File: config.mk
export PLATFORM = ihp-sg13g2
export DESIGN_NAME = display_scan
export DESIGN_NICKNAME = d
export VERILOG_FILES = /design/src/rtl/display_scan.sv
export SDC_FILE = /design/constraint.sdc
export NUM_CORES = 1
export LEC_CHECK = 0
export BUFFER_PORTS_ARGS = -buffer_cell sg13g2_buf_2
export CAP_MARGIN = 10
export CORE_MARGIN = 24
export CORE_UTILIZATION = 64
export CTS_BUF_LIST = sg13g2_buf_8
export CTS_CLUSTER_DIAMETER = 60
export CTS_CLUSTER_SIZE = 8
export DETAILED_ROUTE_END_ITERATION = 8
export GPL_TIMING_DRIVEN = 0
export MAX_ROUTING_LAYER = Metal4
export PLACE_DENSITY_LB_ADDON = 0.2
export SYNTH_ARGS = -nofsm -noshare
export SYNTH_HDL_FRONTEND = slang
export SYNTH_SLANG_ARGS = --single-unit
File: constraint.sdc
create_clock -name clk -period 4 [get_ports clk]
set_input_delay 0.2 -clock clk [delete_from_list [all_inputs] [get_ports clk]]
set_output_delay 0.2 -clock clk [all_outputs]
set_load 0.005 [all_outputs]
File: src/rtl/display_scan.sv
// ---------------------------------------------------------------------------
// display_scan
//   Time-multiplexes a 16-bit display word across four common-anode digits
//   feeding the Neander hex 7-segment decoder. New words are double-buffered
//   and only committed when scanning wraps back to digit 0, so a frame never
//   shows a mix of old and new nibbles.
//
// Ports
//   clk       in   system clock, rising edge
//   rst       in   synchronous active-high reset
//   load      in   single-cycle strobe, captures value into the pending buffer
//   value     in   [15:0] word to display (digit 3 = value[15:12])
//   blank_lz  in   1 = suppress leading-zero digits (combinational effect)
//   sb3..sb0  out  nibble of the digit currently being scanned
//   an        out  [3:0] active-low digit enables
//   frame     out  one-cycle pulse on the cycle a commit boundary occurs
// ---------------------------------------------------------------------------
module display_scan #(
  parameter int unsigned PRESCALE = 50000
) (
  input  logic        clk,
  input  logic        rst,
  input  logic        load,
  input  logic [15:0] value,
  input  logic        blank_lz,
  output logic        sb3,
  output logic        sb2,
  output logic        sb1,
  output logic        sb0,
  output logic [3:0]  an,
  output logic        frame
);

  localparam int unsigned CNT_W = (PRESCALE > 1) ? $clog2(PRESCALE) : 1;
  localparam logic [CNT_W-1:0] PRESC_MAX = CNT_W'(PRESCALE - 1);

  // Registered state
  logic [CNT_W-1:0] presc_q, presc_d;
  logic [1:0]       idx_q, idx_d;
  logic [15:0]      shown_q, shown_d;
  logic [15:0]      pend_val_q, pend_val_d;
  logic             pend_q, pend_d;
  logic             frame_q, frame_d;

  // Scan timing strobes
  logic tick_c;
  logic boundary_c;

  // Display decode
  logic [3:0] nibble_c;
  logic       lz3_c, lz2_c, lz1_c;
  logic       digit_blank_c;
  logic [3:0] an_c;

  // Slot timing: a commit boundary is the last cycle of digit 3
  always_comb begin
    tick_c     = (presc_q == PRESC_MAX);
    boundary_c = tick_c && (idx_q == 2'd3);
  end

  // Next-state logic
  always_comb begin
    presc_d    = presc_q;
    idx_d      = idx_q;
    shown_d    = shown_q;
    pend_val_d = pend_val_q;
    pend_d     = pend_q;
    frame_d    = 1'b0;

    if (tick_c) begin
      presc_d = '0;
      idx_d   = idx_q + 2'd1;
    end else begin
      presc_d = presc_q + CNT_W'(1);
    end

    if (boundary_c) begin
      frame_d = 1'b1;
      if (pend_q) begin
        shown_d = pend_val_q;
        pend_d  = 1'b0;
      end
    end

    // A load on the boundary cycle is applied after the commit above, so it
    // re-arms the pending buffer for the following frame.
    if (load) begin
      pend_val_d = value;
      pend_d     = 1'b1;
    end
  end

  // State register
  always_ff @(posedge clk) begin
    if (rst) begin
      presc_q    <= '0;
      idx_q      <= 2'd0;
      shown_q    <= 16'h0000;
      pend_val_q <= 16'h0000;
      pend_q     <= 1'b0;
      frame_q    <= 1'b0;
    end else begin
      presc_q    <= presc_d;
      idx_q      <= idx_d;
      shown_q    <= shown_d;
      pend_val_q <= pend_val_d;
      pend_q     <= pend_d;
      frame_q    <= frame_d;
    end
  end

  // Nibble of the digit being scanned
  always_comb begin
    nibble_c = shown_q[3:0];
    case (idx_q)
      2'd0: nibble_c = shown_q[3:0];
      2'd1: nibble_c = shown_q[7:4];
      2'd2: nibble_c = shown_q[11:8];
      2'd3: nibble_c = shown_q[15:12];
      default: nibble_c = shown_q[3:0];
    endcase
  end

  // Leading-zero chain: digit i is a leading zero iff nibbles i..3 are zero
  always_comb begin
    lz3_c = (shown_q[15:12] == 4'h0);
    lz2_c = lz3_c && (shown_q[11:8] == 4'h0);
    lz1_c = lz2_c && (shown_q[7:4] == 4'h0);
  end

  // Digit 0 is never blanked so an all-zero word still shows "0"
  always_comb begin
    digit_blank_c = 1'b0;
    case (idx_q)
      2'd1: digit_blank_c = blank_lz && lz1_c;
      2'd2: digit_blank_c = blank_lz && lz2_c;
      2'd3: digit_blank_c = blank_lz && lz3_c;
      default: digit_blank_c = 1'b0;
    endcase
  end

  // Active-low one-cold digit enable
  always_comb begin
    an_c = 4'b1110;
    case (idx_q)
      2'd0: an_c = 4'b1110;
      2'd1: an_c = 4'b1101;
      2'd2: an_c = 4'b1011;
      2'd3: an_c = 4'b0111;
      default: an_c = 4'b1110;
    endcase
    if (digit_blank_c) begin
      an_c = 4'b1111;
    end
  end

  assign {sb3, sb2, sb1, sb0} = nibble_c;
  assign an                   = an_c;
  assign frame                = frame_q;

endmodule
==> reports/qor.txt, run 1 <==
status - completed
synthesized area - 0.00476 sq mm
crit path DAT - 2020 ps
Max Cap Viol - 0
Startpoint Class - register
share of layout cells above drive strength 1 - 12.7%
largest net degree at the start of global routing - 9
root buffer cell - buf_8
fmax - 508 MHz
switching part of the total - 14.0%
FILL cells - 294
Ant. Diodes - 0
I/O Buffers - 27
synthesized flop and latch total - 52
clk sink count - 52
Final Critical Period - 1970 ps
GRT Util Overall - 8.96%
I/O pin count - 29
area delta synth->final - 19.8%
Critical Path End Type - register
Avg Cell Area, Syn - 18.4 sq um
CP Launch Point - presc_q[0]$_SDFF_PP0_
vias in the first global route - 2,110
Tap Count - 0
Worst EP required - 4050 ps
Mapped Cells - 259
Peak VDD IR - 1.95 mV
RePlAce Congestion - 0.620
CTS max path bufs - 2
die area - 0.0180 sq mm
top post-synthesis cells by count - 52 x dfrbpq_1, 34 x nor2b_1, 22 x nand2_1, 19 x a21oi_1, 19 x nor2_1
Die H - 134 um
CTS Buf Count - 9
# DRC - 0
core area - 0.00715 sq mm
Yosys warning total - 1
leakage - 121 nW
hold_buf cts - 0
final-report setup violation count - 0
most common cell in the synthesized netlist - dfrbpq_1
setup bufs post-CTS - 0
# nets final - 381
HP Class - input port to register
final worst-path cycle share - 49.2%
top cell type's share of synthesized area - 53.5%
post_cts resized - 0
RSZ-0062 raised after global routing - no
DR pass1 iterations - 4
Slew @ Worst Pin - 492 ps
Seq pwr share - 68.7%
aggregate negative setup slack - 0 ps
Max transition margin - 80.4%
fin. max-slew vios - 0
area of the multi-input gates - 0.00204 sq mm
critical path type - register to register
routed vias/inst - 5.53
endpoints failing hold - 0
Vias - 2,009
Seq/Total Area, Yosys - 53.5%
initial antenna violation count - 0
Cell Pwr Density - 184 mW/mm^2
Starting DRT DRC Count - 150
worst r2r src - presc_q[0]$_SDFF_PP0_
Die X - 134 um
initial core utilization - 66.6%
Core Util, Final - 79.8%
Synth area leaders - dfrbpq_1 54%, nor2b_1 6.5%, mux2_1 4.2%, a21oi_1 3.6%, nand2_1 3.4%
FP Rows - 22
combinational power share - 3.9%
Critical Path Fanout Max - 8
H-tree depth - 3
cell-internal power - 903 uW
post-synth cell types - 28
hold_sp - value[14]
Sequential cell area - 0.00255 sq mm
Remaining Overflow, GRT - 0
Skew-Pair Late Insertion Delay - 170 ps
drt wl/cell - 21.6 um
drt total wl - 7850 um
Reg clk slew, reported paths - 30 ps
first-pass GRT wire length - 12,900 um
Clock power frac - 27.4%
Top FF cell, synth - dfrbpq_1
max-fanout violation count - 0
CTS tree - done
ANT nets after route - 0
post-synth top area cell - dfrbpq_1
post-DP HPWL - 6150 um
switching power - 147 uW
clk_skew - 2.58 ps
==> critical path: stages, from the launching register on <==
cell	delay, ps
dfrbpq_1	220
and3_1	150
buf_8	90
nand4_1	290
nor4_2	490
buf_8	190
buf_1	210
mux2_1	210
==> power by group through the flow <==
stage	sequential [mW]	clock [mW]	combinational [mW]
finish	0.721	0.288	0.0411
global route	0.722	0.313	0.0466
CTS	0.721	0.293	0.0403
detailed placement	0.728	0	0.0400
global placement	0.728	0	0.0361
floorplan	0.726	0	0.0259
==> through the flow <==
step / total power [mW] / cell area (sq um) / setup WS, ps / std cells / hold slack, ps
3_3_place_gp: 0.764 / 5380 / 2320 / 337 / 284
3_5_place_dp: 0.768 / 5470 / 2020 / 350 / 296
4_1_cts: 1.05 / 5700 / 2020 / 363 / 191
6_report: 1.05 / 5700 / 2030 / 363 / 203
5_1_grt: 1.08 / 5700 / 1850 / 363 / 188
2_1_floorplan: 0.752 / 5130 / 2490 / 310 / 272
==> cell type report <==
class | count | share of cell area (%)
Clock inverter | 4 | 0.382
Sequential cell | 52 | 44.7
Timing Repair Buffer | 40 | 5.95
Clock buffer | 9 | 3.72
Multi-Input combinational cell | 187 | 35.8
Tie cell | 52 | 6.62
Inverter | 5 | 0.477
Buffer | 14 | 2.35
==> state kept, by name, indices dropped and copies added (netlist names) <==
register,cells
frame,1
pend_val_q,16
idx_q,2
presc_q,16
shown_q,16
pend_q,1
==> logic make-up after synthesis <==
group,after synthesis,share of synthesized area [%]
AO/OA/AOI/OAI,26,5.11
multiplexers,21,9.91
XOR/XNOR,13,3.96
AND/OR/NAND/NOR,127,24.0
buffers and inverters,19,3.39
flip-flops,52,53.5
other,1,0.152
==> cell usage in the layout (no fill, tap or decap) <==
cell | synthesis | routed
inv_1 | 5 | 9
tiehi | 1 | 52
and3_1 | 1 | 1
o21ai_1 | 5 | 5
nor4_1 | 6 | 6
or2_1 | 1 | 1
a21o_1 | 2 | 2
buf_8 | 2 | 11
xnor2_1 | 8 | 8
mux4_1 | 4 | 4
nor3_1 | 3 | 3
or3_2 | 1 | 1
xor2_1 | 5 | 5
nand2b_1 | 16 | 16
mux2_1 | 11 | 11
nor2_1 | 19 | 19
nand4_1 | 8 | 8
or4_1 | 2 | 2
nor4_2 | 1 | 1
nand2_1 | 22 | 22
and4_1 | 1 | 1
nand3_1 | 9 | 9
mux2_2 | 6 | 6
nor2b_1 | 34 | 34
buf_2 | 0 | 27
and2_1 | 3 | 3
a21oi_1 | 19 | 19
buf_1 | 12 | 25
dfrbpq_1 | 52 | 52
==> path summary, 6_finish.rpt <==
check                                 to  slack (ps)  cells past startpoint
min          pend_val_q[14]$_SDFFE_PP0P_         200                      3
max reg2reg     shown_q[13]$_SDFFE_PP0P_        2030                      7
min reg2reg  pend_val_q[15]$_SDFFE_PP0P_         300                      2
max             shown_q[13]$_SDFFE_PP0P_        2030                      7
==> metal layers <==
metal | track usage [%] | wire (um) | vias to the layer above
Metal1 | - | - | 1079
Metal2 | 16.0 | 3950 | 881
Metal3 | 10.4 | 3630 | 49
Metal4 | 0 | 268 | 0
Metal5 | - | 0 | -
No activity file was read; power rests on OpenSTA's default activity.
==> inputs of run 2 (changes only) <==
- CORE_UTILIZATION: 64 -> 54
- clock period: 4 -> 1.65 ns (I/O delays scaled with it)
==> run 2 against run 1 <==
Sequential power up 140%; first-iteration DRC count down 36%; die area up 12%; power up 140%; flip-flop and latch count unchanged; critical path depth unchanged; utilization down 12 points; fmax up 28%; critical endpoint is now shown_q[14]$_SDFFE_PP0P_; largest cell class unchanged.
==> reports/qor.txt, run 2 (synthesis results as in run 1) <==
die area - 0.0201 sq mm
WHS Path Cells - 3
crit path DAT - 1580 ps
hold_sp - value[1]
Cell Pwr Density - 445 mW/mm^2
Starting DRT DRC Count - 96
max-fanout violation count - 0
Max Cap Viol - 0
Startpoint Class - register
DR pass1 iterations - 4
final-report setup violation count - 0
H-tree depth - 3
final worst-path cycle share - 92.9%
cell mode on critical path - buf_1
worst r2r src - idx_q[0]$_SDFFE_PP0P_
Max transition margin - 86.5%
worst path bufs/invs - 4
critical path type - register to register
Skew-Pair Late Insertion Delay - 170 ps
initial antenna violation count - 0
routed vias/inst - 5.34
delay-heaviest family, CP - buffers and inverters
# nets final - 387
Die H - 142 um
vias in the first global route - 2,207
I/O pin count - 29
Worst EP required - 1700 ps
drt total wl - 8080 um
Worst path slowest cell - buf_1
share of layout cells above drive strength 1 - 12.7%
Die X - 142 um
Critical Path End Type - register
# DRC - 0
Slew @ Worst Pin - 338 ps
CTS Buf Count - 9
I/O Buffers - 27
clk sink count - 52
FP Rows - 24
placed insts - 350
largest stage delay on the critical path - 230 ps
Peak VDD IR - 8.56 mV
top flop regs - pend_val_q x16, presc_q x16, shown_q x16
GRT Util Overall - 7.99%
drt wl/cell - 21.9 um
area delta synth->final - 20.8%
fin cells - 369
HP Class - input port to register
ANT nets after route - 0
CTS max path bufs - 2
largest net degree at the start of global routing - 9
post-DP HPWL - 6340 um
RePlAce Congestion - 0.617
Reg2Reg Depth - 7
core area - 0.00849 sq mm
leakage - 198 nW
CTS tree - done
aggregate negative setup slack - 0 ps
clk_skew - 2.99 ps
fmax - 652 MHz
Remaining Overflow, GRT - 0
first-pass GRT wire length - 13,000 um
RSZ-0062 raised after global routing - no
root buffer cell - buf_8
crit-path cells - buf_1 -> buf_1 -> nand2_2 -> nor4_2 -> buf_8 -> buf_1 -> mux2_1
hold_buf cts - 0
CP Launch Point - idx_q[0]$_SDFFE_PP0P_
Critical Path Fanout Max - 8
Final Critical Period - 1530 ps
Ant. Diodes - 0
commonest cells after routing, fill and taps aside - 52 x dfrbpq_1, 52 x tiehi, 34 x nor2b_1, 31 x buf_1, 27 x buf_2
Reg clk slew, reported paths - 30 ps
hold endpoint - pend_val_q[1]$_SDFFE_PP0P_
Vias - 1,972
endpoints failing hold - 0
initial core utilization - 56.1%
reg2reg setup slack - 120 ps
fin. max-slew vios - 0
r2r endpoint - shown_q[14]$_SDFFE_PP0P_
status - completed
Tap Count - 0
[run 2: cell count changes in the layout (fill, tap and decap cells not counted)]
| cell | change |
|---|---|
| nand2_2 | +1 |
| nand2_1 | -1 |
| buf_1 | +6 |
[run 2: metrics by stage]
step / hold slack [ps] / power (mW) / utilization [%] / setup slack, ps / cell area, sq um
global route: 70.2 / 2.64 / 67.7 / 31.2 / 5750
finish: 84.8 / 2.56 / 67.7 / 117 / 5750
floorplan: 188 / 1.82 / - / 143 / 5130
detailed placement: 261 / 1.86 / 64.4 / -326 / 5470
global placement: 257 / 1.85 / 63.3 / -69.1 / 5380
CTS: 73.9 / 2.57 / 67.4 / 55.2 / 5730
[run 2: final cells by class]
type | instances | area, sq um
fill | 424 | 2740
sequential | 52 | 2550
multi-input combinational | 187 | 2050
timing repair buffer | 46 | 383
tie | 52 | 377
clock buffer | 9 | 212
buffer | 14 | 134
inverter | 5 | 27.2
clock inverter | 4 | 21.8
[run 2: worst register-to-register path: stages, from the launching register on]
cell,delay [ps]
dfrbpq_1,170
buf_1,90
buf_1,230
nand2_2,160
nor4_2,210
buf_8,130
buf_1,210
mux2_1,220
[run 2: power by group]
part	internal (mW)	switching, mW
clock	0.409	0.302
sequential	1.74	0.0109
combinational	0.0431	0.0573
[run 2: timing repair]
item                                    4_1_cts  5_1_grt
pin swaps                                     2        1
endpoints found under the setup margin       24        8
cloned                                        0        0
gates resized for setup                       0        1
setup buffers                                 3        3
[run 2: how the worst max path moves through the flow]
stage	end	slack (ps)	cells after the start
final	shown_q[14]$_SDFFE_PP0P_	120	7
after global routing	shown_q[14]$_SDFFE_PP0P_	30	7
after floorplan	shown_q[10]$_SDFFE_PP0P_	140	6
after global placement	shown_q[13]$_SDFFE_PP0P_	-70	6
after detailed placement	shown_q[13]$_SDFFE_PP0P_	-330	7
after CTS	shown_q[14]$_SDFFE_PP0P_	60	7
[run 2: routing by layer]
| layer | vias up | wire length [um] | GRT usage [%] |
|---|---|---|---|
| Metal5 | - | 0 | - |
| Metal4 | 0 | 44 | 0 |
| Metal3 | 10 | 3840 | 9.90 |
| Metal2 | 873 | 4190 | 13.5 |
| Metal1 | 1089 | - | - |
